**config.mk**
```make
export PLATFORM = asap7
export DESIGN_NAME = uart_register_bridge
export DESIGN_NICKNAME = d
export VERILOG_FILES = /design/src/rtl/uart_register_bridge.sv
export SDC_FILE = /design/constraint.sdc
export NUM_CORES = 1
export LEC_CHECK = 0
export ABC_CLOCK_PERIOD_IN_PS = 520
export BUFFER_PORTS_ARGS = -buffer_cell BUFx2_ASAP7_75t_R
export CORE_ASPECT_RATIO = 1.1
export CORE_MARGIN = 0.5
export CORE_UTILIZATION = 40
export CORNER = WC
export DETAILED_ROUTE_END_ITERATION = 10
export GPL_ROUTABILITY_DRIVEN = 0
export GPL_TIMING_DRIVEN = 0
export PLACE_DENSITY = 0.59
export SYNTH_ARGS = -nofsm -noshare
export SYNTH_HDL_FRONTEND = slang
export SYNTH_SLANG_ARGS = --single-unit
export TNS_END_PERCENT = 50
```
**constraint.sdc**
```tcl
# times in ps, capacitances in fF
create_clock -name ipClk -period 520 [get_ports ipClk]
set_input_delay 104 -clock ipClk [delete_from_list [all_inputs] [get_ports ipClk]]
set_output_delay 104 -clock ipClk [all_outputs]
set_load 1 [all_outputs]
```
**src/rtl/uart_register_bridge.sv**
```systemverilog
// uart_register_bridge: parses SYNC-framed read/write command packets from a
// UART receive byte stream, drives a register file, and returns response packets.
// Optional inter-byte timeout is compiled in when BRIDGE_TIMEOUT_EN is defined.
module uart_register_bridge #(
    parameter logic [7:0] SYNC_BYTE      = 8'h55,
    parameter int         READ_LATENCY   = 1,
    parameter int         TIMEOUT_CYCLES = 50_000_000
) (
    input  logic        ipClk,
    input  logic        ipReset,
    input  logic [7:0]  ipRxData,
    input  logic        ipRxValid,
    output logic        opRxReady,
    output logic [7:0]  opTxData,
    output logic        opTxValid,
    input  logic        ipTxReady,
    output logic [7:0]  opAddress,
    output logic [31:0] opWrData,
    output logic        opWrEnable,
    input  logic [31:0] ipRdData,
    output logic        opError
);

    typedef enum logic [2:0] {
        ST_IDLE,
        ST_CMD,
        ST_ADDR,
        ST_DATA,
        ST_WRITE,
        ST_RD_WAIT,
        ST_RESP
    } state_t;

    localparam logic [2:0] LAT_LAST = 3'(READ_LATENCY);

    state_t      state_q, state_d;
    logic        is_write_q, is_write_d;
    logic [7:0]  addr_q, addr_d;
    logic [23:0] data_q, data_d;
    logic [31:0] wr_data_q, wr_data_d;
    logic        wr_en_q, wr_en_d;
    logic [31:0] rsp_q, rsp_d;
    logic [1:0]  byte_cnt_q, byte_cnt_d;
    logic [2:0]  lat_cnt_q, lat_cnt_d;
    logic [2:0]  tx_idx_q, tx_idx_d;
    logic        tx_valid_q, tx_valid_d;
    logic [7:0]  tx_data_q, tx_data_d;
    logic        rx_ready_q, rx_ready_d;
    logic        err_q, err_d;
    logic        rx_accept;
    logic [2:0]  tx_last;

`ifdef BRIDGE_TIMEOUT_EN
    localparam logic [31:0] TO_LAST = 32'(TIMEOUT_CYCLES - 1);
    logic [31:0] to_cnt_q, to_cnt_d;
`endif

    assign rx_accept = ipRxValid && rx_ready_q;
    assign tx_last   = is_write_q ? 3'd2 : 3'd6;

    assign opRxReady  = rx_ready_q;
    assign opTxData   = tx_data_q;
    assign opTxValid  = tx_valid_q;
    assign opAddress  = addr_q;
    assign opWrData   = wr_data_q;
    assign opWrEnable = wr_en_q;
    assign opError    = err_q;

    function automatic logic [7:0] resp_byte(input logic [2:0] idx, input logic wr,
                                             input logic [7:0] addr, input logic [31:0] rsp);
        logic [7:0] b;
        case (idx)
            3'd0:    b = SYNC_BYTE;
            3'd1:    b = {7'd0, wr};
            3'd2:    b = addr;
            3'd3:    b = rsp[7:0];
            3'd4:    b = rsp[15:8];
            3'd5:    b = rsp[23:16];
            3'd6:    b = rsp[31:24];
            default: b = 8'h00;
        endcase
        return b;
    endfunction

    // Packet parser, register access sequencing and response emission.
    always_comb begin
        state_d    = state_q;
        is_write_d = is_write_q;
        addr_d     = addr_q;
        data_d     = data_q;
        wr_data_d  = wr_data_q;
        wr_en_d    = 1'b0;
        rsp_d      = rsp_q;
        byte_cnt_d = byte_cnt_q;
        lat_cnt_d  = lat_cnt_q;
        tx_idx_d   = tx_idx_q;
        tx_valid_d = tx_valid_q;
        tx_data_d  = tx_data_q;
        err_d      = 1'b0;
`ifdef BRIDGE_TIMEOUT_EN
        to_cnt_d   = to_cnt_q;
`endif

        case (state_q)
            ST_IDLE: begin
                if (rx_accept && ipRxData == SYNC_BYTE) state_d = ST_CMD;
            end
            ST_CMD: begin
                if (rx_accept) begin
                    if (ipRxData[7:1] == 7'd0) begin
                        is_write_d = ipRxData[0];
                        state_d    = ST_ADDR;
                    end else begin
                        err_d   = 1'b1;
                        state_d = ST_IDLE;
                    end
                end
            end
            ST_ADDR: begin
                if (rx_accept) begin
                    addr_d = ipRxData;
                    if (is_write_q) begin
                        byte_cnt_d = 2'd0;
                        state_d    = ST_DATA;
                    end else begin
                        lat_cnt_d = 3'd0;
                        state_d   = ST_RD_WAIT;
                    end
                end
            end
            ST_DATA: begin
                if (rx_accept) begin
                    byte_cnt_d = byte_cnt_q + 2'd1;
                    if (byte_cnt_q == 2'd3) begin
                        wr_data_d = {ipRxData, data_q};
                        wr_en_d   = 1'b1;
                        state_d   = ST_WRITE;
                    end else begin
                        data_d[8*byte_cnt_q +: 8] = ipRxData;
                    end
                end
            end
            ST_WRITE: begin
                tx_idx_d   = 3'd0;
                tx_valid_d = 1'b1;
                tx_data_d  = SYNC_BYTE;
                state_d    = ST_RESP;
            end
            ST_RD_WAIT: begin
                if (lat_cnt_q == LAT_LAST) begin
                    rsp_d      = ipRdData;
                    tx_idx_d   = 3'd0;
                    tx_valid_d = 1'b1;
                    tx_data_d  = SYNC_BYTE;
                    state_d    = ST_RESP;
                end else begin
                    lat_cnt_d = lat_cnt_q + 3'd1;
                end
            end
            ST_RESP: begin
                if (tx_valid_q && ipTxReady) begin
                    if (tx_idx_q == tx_last) begin
                        tx_valid_d = 1'b0;
                        state_d    = ST_IDLE;
                    end else begin
                        tx_idx_d  = tx_idx_q + 3'd1;
                        tx_data_d = resp_byte(tx_idx_q + 3'd1, is_write_q, addr_q, rsp_q);
                    end
                end
            end
            default: state_d = ST_IDLE;
        endcase

`ifdef BRIDGE_TIMEOUT_EN
        if (state_q == ST_CMD || state_q == ST_ADDR || state_q == ST_DATA) begin
            if (rx_accept) begin
                to_cnt_d = 32'd0;
            end else if (to_cnt_q == TO_LAST) begin
                to_cnt_d = 32'd0;
                err_d    = 1'b1;
                state_d  = ST_IDLE;
            end else begin
                to_cnt_d = to_cnt_q + 32'd1;
            end
        end else if (state_q == ST_IDLE) begin
            to_cnt_d = 32'd0;
        end
`endif

        rx_ready_d = (state_d == ST_IDLE) || (state_d == ST_CMD) ||
                     (state_d == ST_ADDR) || (state_d == ST_DATA);
    end

    // State and output registers; reset discards any packet in progress.
    always_ff @(posedge ipClk or negedge ipReset) begin
        if (!ipReset) begin
            state_q    <= ST_IDLE;
            is_write_q <= 1'b0;
            addr_q     <= 8'h00;
            data_q     <= 24'h0;
            wr_data_q  <= 32'h0;
            wr_en_q    <= 1'b0;
            rsp_q      <= 32'h0;
            byte_cnt_q <= 2'd0;
            lat_cnt_q  <= 3'd0;
            tx_idx_q   <= 3'd0;
            tx_valid_q <= 1'b0;
            tx_data_q  <= 8'h00;
            rx_ready_q <= 1'b0;
            err_q      <= 1'b0;
`ifdef BRIDGE_TIMEOUT_EN
            to_cnt_q   <= 32'd0;
`endif
        end else begin
            state_q    <= state_d;
            is_write_q <= is_write_d;
            addr_q     <= addr_d;
            data_q     <= data_d;
            wr_data_q  <= wr_data_d;
            wr_en_q    <= wr_en_d;
            rsp_q      <= rsp_d;
            byte_cnt_q <= byte_cnt_d;
            lat_cnt_q  <= lat_cnt_d;
            tx_idx_q   <= tx_idx_d;
            tx_valid_q <= tx_valid_d;
            tx_data_q  <= tx_data_d;
            rx_ready_q <= rx_ready_d;
            err_q      <= err_d;
`ifdef BRIDGE_TIMEOUT_EN
            to_cnt_q   <= to_cnt_d;
`endif
        end
    end

endmodule
```
After elaboration in Yosys (flattened, before gate mapping)
Index checks and enable logic that the tools add are counted.
- add/sub/neg operators: 4
- eq/ne operators: 28
- shift-type cells: 2
- multiplexer cells: 40
- bitwise gates (word level): 1
- reduce and logical (&&, ||, !) cells: 22
- operators by type and width (operator ; number):
    $pmux W8 S7 ; 1
    $mux W3 ; 16
    $neg A5 Y34 ; 1
    $shift A8 B34 Y24 const A ; 1
    $shiftx A8 B34 Y24 ; 1
    $bwmux W24 ; 1
    $mux W8 ; 3
    $pmux W8 S3 ; 1
    $pmux W3 S7 ; 1
    $eq A3 B2 Y1 const B ; 6
    $eq A3 B3 Y1 const B ; 6
    $ne A2 B2 Y1 const B ; 9
    $reduce_and A4 Y1 ; 4
    $eq A3 B1 Y1 const B ; 4
    $logic_not A3 Y1 ; 3
    $mux W1 ; 9
    $pmux W3 S3 ; 1
    $reduce_and A3 Y1 ; 3
    $eq A8 B7 Y1 const B ; 1
    $mux W2 ; 4
    $logic_not A7 Y1 ; 1
    $add A3 B1 Y3 const B ; 2
    $pmux W3 S2 ; 1
    $pmux W2 S2 ; 1
    other kinds (10) ; 16
- flip-flop bits (word level): 120
- bits of input ports: 44
- output and inout port bits: 52
- word-level logic and storage cells: 111

Depth between registers and ports, before layout
Gate-level depths: netlist of run 1.
- word-level depth: 9
- mapped depth: 8
- mapped depth without buffers: 5

Least setup slack after synthesis of run 1
OpenSTA, ideal clock, no wires.
- path type: register -> register
- start point: register state_q[0]
- end point: register data_q[15]
- data arrival time: 389.0 ps
- data required time: 486.0 ps
- setup slack: 97.0 ps
- stages on the path, launching flop included: 8
- buffers on the path: 3
- cell sequence: DFFASRHQNx1 -> BUFx2 -> OR5x1 -> OR3x1 -> BUFx6f -> BUFx12f -> NAND2x2 -> OA21x2
- word-level cells in the longest chain between the ends: 2
- RTL lines (element ; line ; RTL):
    start: declaration ; 36 ; state_t state_q, state_d;
    start signal: assignment ; 215 ; state_q <= state_d;
    $eq A3 B2 Y1 ; 104 ; case (state_q)
    $reduce_and A3 Y1 (no source line) ; - ;
    end signal: assignment ; 218 ; data_q <= data_d;
    end: declaration ; 39 ; logic [23:0] data_q, data_d;
No other way between the ends.
A chain may end at the register's enable or synchronous reset.

Worst setup path in the final report of run 1
- start point: register tx_idx_q[2]
- end point: register tx_data_q[0] (netlist: opTxData[0])
- word-level cells in the longest chain between the ends: 6
- elaborated cells on any way between the ends: 15
- classes of those cells: add/sub: 1; eq/ne: 8; mux: 4; reduce/logical: 2
- RTL lines (element ; line ; RTL):
    start: declaration ; 45 ; logic [2:0] tx_idx_q, tx_idx_d;
    start signal: assignment ; 224 ; tx_idx_q <= tx_idx_d;
    $add A3 B1 Y3 ; 167 ; tx_data_d = resp_byte(tx_idx_q + 3'd1, is_write_q, addr_q, rsp_q);
    $eq A3 B3 Y1 (tied with other cells) ; 72 ; case (idx)
    $pmux W8 S7 ; 72 ;
    $mux W8 ; 162 ; if (tx_idx_q == tx_last) begin
    $mux W8 ; 161 ; if (tx_valid_q && ipTxReady) begin
    $pmux W8 S3 ; 104 ;
    end signal: assignment ; 226 ; tx_data_q <= tx_data_d;
    end: declaration ; 47 ; logic [7:0] tx_data_q, tx_data_d;
Several ways; a longest one is shown, not always the timed one. The select of a mux whose other input is x is not followed.

==> results of run 1 <==
worst paths after layout:
check	cells after the start	end	from	slack, ps
min	2	rsp_q[24]	ipRdData[24]	10
max	5	opTxData[0]	tx_idx_q[2]	57
min in group asynchronous	2	opWrData[18]	ipReset	15
max reg2reg	5	opTxData[0]	tx_idx_q[2]	57
min reg2reg	1	opWrData[7]	data_q[7]	79
max in group asynchronous	3	rsp_q[3]	ipReset	375
area by class of cell:
class                   count  area share, %
inverters                  81           3.43
clock buffers              21           3.91
clock inverters            11          0.988
repair buffers             98           7.45
well taps                 112           3.07
plain buffers              29           2.81
tie cells                 120           4.94
flip-flops and latches    120           42.8
multi-input cells         335           30.6
flip-flops by register name (all words and copies together), names as in the netlist, 2 cells and up:
signal,flops
opWrData,32
rsp_q,32
data_q,24
opAddress,8
opTxData,8
lat_cnt_q,3
state_q,3
tx_idx_q,3
byte_cnt_q,2
cell usage in the layout (no fill, tap or decap), types with 3 or more instances in the layout:
cell type and instances:
DFFASRHQNx1 120, TIEHIx1 120, BUFx2 108, INVx1 78
AO21x1 64, AND2x2 49, NOR2x1 48, OA21x2 35
AOI21x1 26, NAND2x1 24, BUFx10 19, OR4x1 13
OR3x1 13, OR2x2 11, BUFx3 11, AND3x1 9
AO32x1 7, OAI22x1 6, AND4x1 6, INVx5 6
OAI21x1 4, OA211x2 4, OR5x1 3, BUFx12f 3
repair_timing:
item | in CTS | in global routing
gates resized for setup | 0 | 0
hold buffers | 1 | 0
endpoints found under the hold margin | 32 | 0
setup endpoints to repair | 0 | 0
report_power, final:
group / internal [mW] / total [mW] / switching (mW)
logic: 0.170 / 0.317 / 0.145
registers: 0.321 / 0.381 / 0.0602
clock network: 0.139 / 0.235 / 0.0952
critical path, cell delays in order (launching register included):
cell and delay (ps):
DFFASRHQNx1 120, XNOR2x2 76, OR3x1 51, AO21x1 64, NAND2x2 57, OA31x2 59
per-stage QoR:
step / cell area, sq um / util [%] / setup WS [ps]
floorplan: 89.9 / - / 97.0
global placement: 100 / 47.9 / 37.6
detailed placement: 101 / 48.3 / 63.6
CTS: 106 / 50.8 / 59.8
global route: 106 / 50.8 / 48.6
finish: 106 / 50.8 / 56.7
cells by family (layout without fill, tap and decap cells):
kind of cell              Yosys count  in the layout  synth area share [%]
buffers and inverters             110            240                  7.83
DFF                               120            120                  53.7
AOI/OAI and AO/OA                 152            152                  18.6
other                               1            120                0.0517
xor gates and xnor gates            2              2                 0.379
and+or+nand+nor                   181            181                  19.4
layer usage:
| metal | global-route usage, % | up-vias | wire (microns) |
|---|---|---|---|
| M7 | 0 | - | 0 |
| M6 | 0 | 0 | 0 |
| M5 | 2.22 | 0 | 47 |
| M4 | 2.84 | 57 | 120 |
| M3 | 20.9 | 301 | 968 |
| M2 | 19.9 | 3229 | 660 |
| M1 | - | 2213 | - |
==> reports/qor.yml, run 1 <==
tns_ps: 0
clk_latency_ps: 123
start_util_pct: 40.5
cts_tree: "built"
setup_viol: 0
grt.total_usage_pct: 9.43
syn_area_sq_um: 84.7
total_power_mw: 0.932
ys_top_cells_by_count: "120 x DFFASRHQNx1, 78 x INVx1, 64 x AO21x1"
grt_max_degree: 46
drt_iter0_drc: 87
die_x_microns: 14.9
worst_ir_drop_vdd_mv: 2.41
grt_remaining_overflow: 0
viasPerCell: 6.26
clockBufferDepth: 2
port_buffers: 95
numCtsBuffers: 17
hold_class: "input pin to flip-flop"
cts.sinks: 120
yosysMostFrequentCell: "DFFASRHQNx1"
max_cap_violations: 0
io_pins: 96
status: "complete, no violations"
wl_microns: 1800
maxSlewViolCount: 0
path_clk_slew_ps: 22
place_hpwl_microns: 1350
start_kind: "flip-flop"
fillerInstances: 1131
drc: 0
postCtsSetupBuffers: 0
crit_required_ps: 608
synth_top_area_share_pct: 53.7
ys_top_cells_by_area: "DFFASRHQNx1 54%, AO21x1 6.6%, AND2x2 5.1%, NOR2x1 5.0%, OA21x2 4.2%"
cp-end-kind: "flip-flop"
die_y_microns: 16.3
first_global_vias: 5739
powerDensity_nw_per_um2: 8770
clock_skew_ps: 7.55
n_antenna_cell: 0
synth_flop_cell: "DFFASRHQNx1"
place_inst: 894
synthDistinctLibCells: 34
slew_headroom_pct: 62.4
nets: 846
first_pass_iters: 3
fmax_mhz: 2160
ys_warn_count: 1
dieArea_sq_um: 242
period_minus_slack_ps: 463
htreeDepth: 4
root_buffer: "BUFx4"
crit_fanout: 9
ant_nets: 0
synth_top_area_cell: "DFFASRHQNx1"
ys_seq_area_share_pct: 53.7
synth-seq-cells: 120
syn_inst: 566
rows: 56
crit_type: "flip-flop to flip-flop"
multi_input_area_sq_um: 32.5
worst_slew_pin_slew_ps: 120
postSynthAreaPerCell_sq_um: 0.150
rsz0062_at_grt: "false"
drive_gt1_share_pct: 32.9
p_leak_nw: 1140
core_sq_um: 209
hold_viol: 0
holdWs_ps: 10.4
syn_to_final_growth_pct: 25.5
fin_crit_sh_pct: 89.1
async_reset_ff_share_pct: 100
vias: 5800
fin_cells: 927
cp.arrival_ps: 552
regArea_sq_um: 45.5
avgRoutedWirePerCell_microns: 1.94
grt_first_pass_wirelength_microns: 2860
Note: power is estimated with default switching activity, not from simulation.
==> run 2, diff against run 1 <==
BUFFER_PORTS_ARGS = not set   (was -buffer_cell BUFx2_ASAP7_75t_R)
DONT_BUFFER_PORTS = 1   (was not set)
PLACE_DENSITY = 0.55   (was 0.59)
==> run 2 against run 1 <==
Against the previous run: critical path depth increased by 3; combinational power decreased by 9.8%; first-iteration DRC count increased by 48%; die area unchanged; wire length increased by 2.2%; non-clock buffer count decreased by 57; clock power decreased by 6%; global-route usage increased by 0.11 points; sequential cell count unchanged; sequential share of layout area increased by 2.2 points.
==> reports/qor.yml, run 2 (synthesis results as in run 1) <==
clk_latency_ps: 122
port_buffers: 0
clock_skew_ps: 7.85
regArea_sq_um: 45.5
first_pass_iters: 3
wl_microns: 1840
vias: 5661
root_buffer: "BUFx4"
place_hpwl_microns: 1280
io_pins: 96
postCtsSetupBuffers: 0
nets: 789
fillerInstances: 1067
grt.total_usage_pct: 9.54
worst_slew_pin_slew_ps: 299
hold_class: "input pin to async pin"
worst_ir_drop_vdd_mv: 2.40
fin_ws_ps: 55.2
avgRoutedWirePerCell_microns: 2.11
powerDensity_nw_per_um2: 8780
postLayoutCellArea_sq_um: 101
status: "complete, no violations"
die_x_microns: 14.9
crit_type: "flip-flop to flip-flop"
grt_first_pass_wirelength_microns: 2860
syn_to_final_growth_pct: 19.4
slowest_delay_ps: 97
n_antenna_cell: 0
die_y_microns: 16.3
first_global_vias: 5368
cts_tree: "built"
slew_headroom_pct: 6.52
crit_fanout: 10
setup_viol: 0
fin_util_pct: 48.4
rsz0062_at_grt: "false"
clockBufferDepth: 2
critPathMostFrequentCell: "BUFx3"
postPlaceCellArea_sq_um: 93.2
htreeDepth: 4
critPathSlowestCell: "DFFASRHQNx1"
start_kind: "flip-flop"
drc: 0
hold_viol: 0
dieArea_sq_um: 242
drt_iter0_drc: 129
total_power_mw: 0.887
numCtsBuffers: 17
cp_num_buf_inv: 5
start_util_pct: 40.5
cp-end-kind: "flip-flop"
tns_ps: 0
crit_required_ps: 607
rows: 56
fmax_mhz: 2150
cp_top_family: "buffers and inverters"
path_clk_slew_ps: 22
core_sq_um: 209
cp_cell_sequence: "BUFx12f, INVx6, OR3x1, OR4x1, BUFx3, INVx2, BUFx3, OA21x2"
post-place-ws_ps: 66.9
viasPerCell: 6.51
period_minus_slack_ps: 465
ant_nets: 0
cts.sinks: 120
fin_crit_sh_pct: 89.4
grt_remaining_overflow: 0
max_cap_violations: 0
drive_gt1_share_pct: 27.8
grt_max_degree: 121
mostFrequentLayoutCells: "120 x DFFASRHQNx1, 120 x TIEHIx1, 78 x INVx1"
cp.arrival_ps: 552
multi_input_area_sq_um: 32.5
maxSlewViolCount: 0
p_leak_nw: 1030
## run 2: cell count changes in the layout (fill, tap and decap cells not counted), sizes merged
cell  change
INV       -1
BUF      -56
## run 2: path summary, 6_finish.rpt
check	from	end	slack [ps]	cells past startpoint
min in group ipClk	ipRdData[21]	rsp_q[21]	11	2
setup / recovery	state_q[2]	opWrData[27]	55	8
hold / removal	ipReset	opWrEnable	11	1
setup reg to reg	state_q[2]	opWrData[27]	55	8
max in group asynchronous	ipReset	rsp_q[17]	399	1
hold reg to reg	data_q[23]	opWrData[23]	79	1
## run 2: layer usage
| layer | share of wire, % | wire [microns] | global-route usage [%] | vias up |
|---|---|---|---|---|
| M7 | 0 | 0 | 0 | - |
| M6 | 0 | 0 | 0 | 0 |
| M2 | 37 | 672 | 20.3 | 3201 |
| M5 | 2.6 | 48 | 2.21 | 0 |
| M4 | 6.8 | 125 | 3.05 | 64 |
| M3 | 54 | 990 | 20.9 | 297 |
| M1 | - | - | - | 2099 |
## run 2: repair_timing
item / CTS / global route
hold buffers: 41 / 0
hold endpoints to repair: 175 / 0
setup endpoints to repair: 0 / 0
## run 2: final cells by class
class	instances	area share (%)
clock buffer	22	3.95
timing repair buffer	41	3.06
buffer	29	2.96
tie	120	5.19
multi-input combinational	335	32.2
tap	112	3.23
sequential	120	45.0
inverter	81	3.61
clock inverter	10	0.822
## run 2: worst register-to-register path, stage by stage (launching register included)
cell and delay [ps]:
DFFASRHQNx1 97, BUFx12f 38, INVx6 15, OR3x1 45, OR4x1 59, BUFx3 42
INVx2 35, BUFx3 56, OA21x2 45
## run 2: where the power goes
part | internal, mW | total, mW | switching [mW]
registers | 0.321 | 0.381 | 0.0595
clock network | 0.130 | 0.220 | 0.0905
logic | 0.147 | 0.286 | 0.138
total | 0.598 | 0.887 | 0.288
## run 2: stage by stage
step / cells / hold WS [ps]
detailed placement: 797 / 78.4
global route: 870 / 2.83
floorplan: 685 / 75.8
CTS: 870 / 7.94
global placement: 797 / 78.9
finish: 870 / 10.5
==> run 3, diff against run 2 <==
ABC_CLOCK_PERIOD_IN_PS = 420   (was 520)
PLACE_DENSITY = 0.57   (was 0.55)
clock period = 420 ps   (was 520 ps; I/O delays follow)
==> run 3 against run 2 <==
Against the previous run: the flow now finishes with violations (slew limit, setup timing); wire length increased by 0.44%; die area unchanged; count of clock-buffer cells in the layout increased by 4; sequential cell count unchanged; register-to-register slack got worse by 59 ps; sequential share of layout area decreased by 2.3 points; cell count increased by 5.6%; via count increased by 2.6%; combinational power increased by 31%; critical path type unchanged.
==> reports/qor.yml, run 3 (synthesis results as in run 1) <==
io_pins: 96
wl_m3_microns: 976
avgRoutedWirePerCell_microns: 2.01
syn_to_final_growth_pct: 25.9
grt_first_pass_wirelength_microns: 2910
n_antenna_cell: 0
numCtsBuffers: 17
die_x_microns: 14.9
clk_latency_ps: 123
crit_fanout: 4
htreeDepth: 4
rows: 56
grt_max_degree: 121
total_power_mw: 1.13
worst_slew_pin_slew_ps: 355
path_clk_slew_ps: 21
fillerInstances: 1086
grt.total_usage_pct: 9.72
wl_m4_microns: 137
critPathMostFrequentCell: "BUFx6f"
crit_type: "flip-flop to flip-flop"
max_cap_violations: 0
cp-end-kind: "flip-flop"
port_buffers: 0
ant_nets: 0
fmax_mhz: 2360
start_util_pct: 40.5
critPathSlowestCell: "DFFASRHQNx1"
drive_gt1_share_pct: 33.5
cts_tree: "built"
dieArea_sq_um: 242
fin_crit_sh_pct: 101
mostFrequentLayoutCells: "120 x DFFASRHQNx1, 120 x TIEHIx1, 94 x BUFx2"
worst_ir_drop_vdd_mv: 2.91
rsz0062_at_grt: "true"
maxSlewViolCount: 40
seqPwrFrac_pct: 41.6
die_y_microns: 16.3
slew_headroom_pct: -11.0
grt_remaining_overflow: 0
multi_input_area_sq_um: 33.2
powerDensity_nw_per_um2: 10600
wl_microns: 1850
p_leak_nw: 1140
clock_skew_ps: 7.93
swShare_pct: 31.5
clockBufferDepth: 2
clkPwrFrac_pct: 25.2
fin_util_pct: 51.0
cp_cell_sequence: "BUFx6f, OR5x1, OR3x1, BUFx6f, BUFx6f, NAND2x1, OA21x2"
wl_m2_microns: 682
pwr-share-comb_pct: 33.1
cts.sinks: 120
root_buffer: "BUFx4"
drc: 0
status: "finished, violations left"
start_kind: "flip-flop"
setup_viol: 7
cp.arrival_ps: 512
hold_class: "input pin to async pin"
reg2reg_from: "state_q[0]"
first_pass_iters: 3
violations: "slew limit, setup timing"
fin_ws_ps: -3.84
regArea_sq_um: 45.5
holdWs_ps: 4.35
drt_iter0_drc: 111
slowest_delay_ps: 111
period_minus_slack_ps: 424
crit_required_ps: 508
place_hpwl_microns: 1250
hold_viol: 0
crit_start: "state_q[0]"
vias: 5810
viasPerCell: 6.32
first_global_vias: 5564
nets: 839
p_switching_mw: 0.357
internal_power_mw: 0.777
core_sq_um: 209
## run 3: cell types whose count changed in the layout (fill, tap and decap cells not counted), sizes merged
cell	previous run	this run
BUF	92	145
NAND2	26	27
INV	91	86
## run 3: layout make-up
type	instances	area share, %
plain buffers	27	3.05
flip-flops and latches	120	42.7
clock buffers	26	4.40
clock inverters	5	0.383
tie cells	120	4.92
multi-input cells	336	31.1
inverters	81	3.51
repair buffers	92	6.89
well taps	112	3.06
## run 3: path summary, 6_finish.rpt
path	slack, ps	endpoint	cells after the start
worst max register to register	-4	data_q[21]	7
worst min-delay path	4	opWrEnable	2
worst min register to register	78	opWrData[9]	1
max in group asynchronous	280	lat_cnt_q[0]	2
worst max-delay path	-4	data_q[21]	7
min in group ipClk	6	data_q[1]	2
## run 3: power groups by stage
stage	logic (mW)	registers (mW)	clock network [mW]
global route	0.397	0.479	0.299
detailed placement	0.340	0.476	0
global placement	0.338	0.476	0
CTS	0.369	0.472	0.290
finish	0.376	0.473	0.286
floorplan	0.306	0.465	0
## run 3: layer usage
metal	vias to the layer above	share of wire (%)	global-route usage (%)
M7	-	0	0
M6	0	0	0
M5	0	2.6	2.73
M4	63	7.4	3.08
M3	301	53	21.2
M2	3247	37	20.4
M1	2199	-	-
## run 3: metrics by stage
step                      instance area (sq um)  TNS (ps)  cells  setup slack, ps
after floorplan                            89.9         0    685             3.46
after CTS                                   106      -124    914            -9.45
final                                       107     -19.5    919            -3.84
after global routing                        107      -107    919            -12.9
after global placement                     93.1      -442    797            -29.3
after detailed placement                   93.1      -527    797            -32.0
## run 3: repair_timing
item	in CTS	in global routing
setup buffers	13	4
pin swaps	4	6
hold buffers	73	2
gates cloned	1	0
setup endpoints to repair	80	98
endpoints found under the hold margin	195	9
## run 3: worst max-delay path, delay by kind of cell, from the launching register on
family / cells / cell delay, ps
AO/OA/AOI/OAI: 1 / 34
buffers and inverters: 3 / 103
flip-flops: 1 / 111
AND/OR/NAND/NOR: 3 / 142
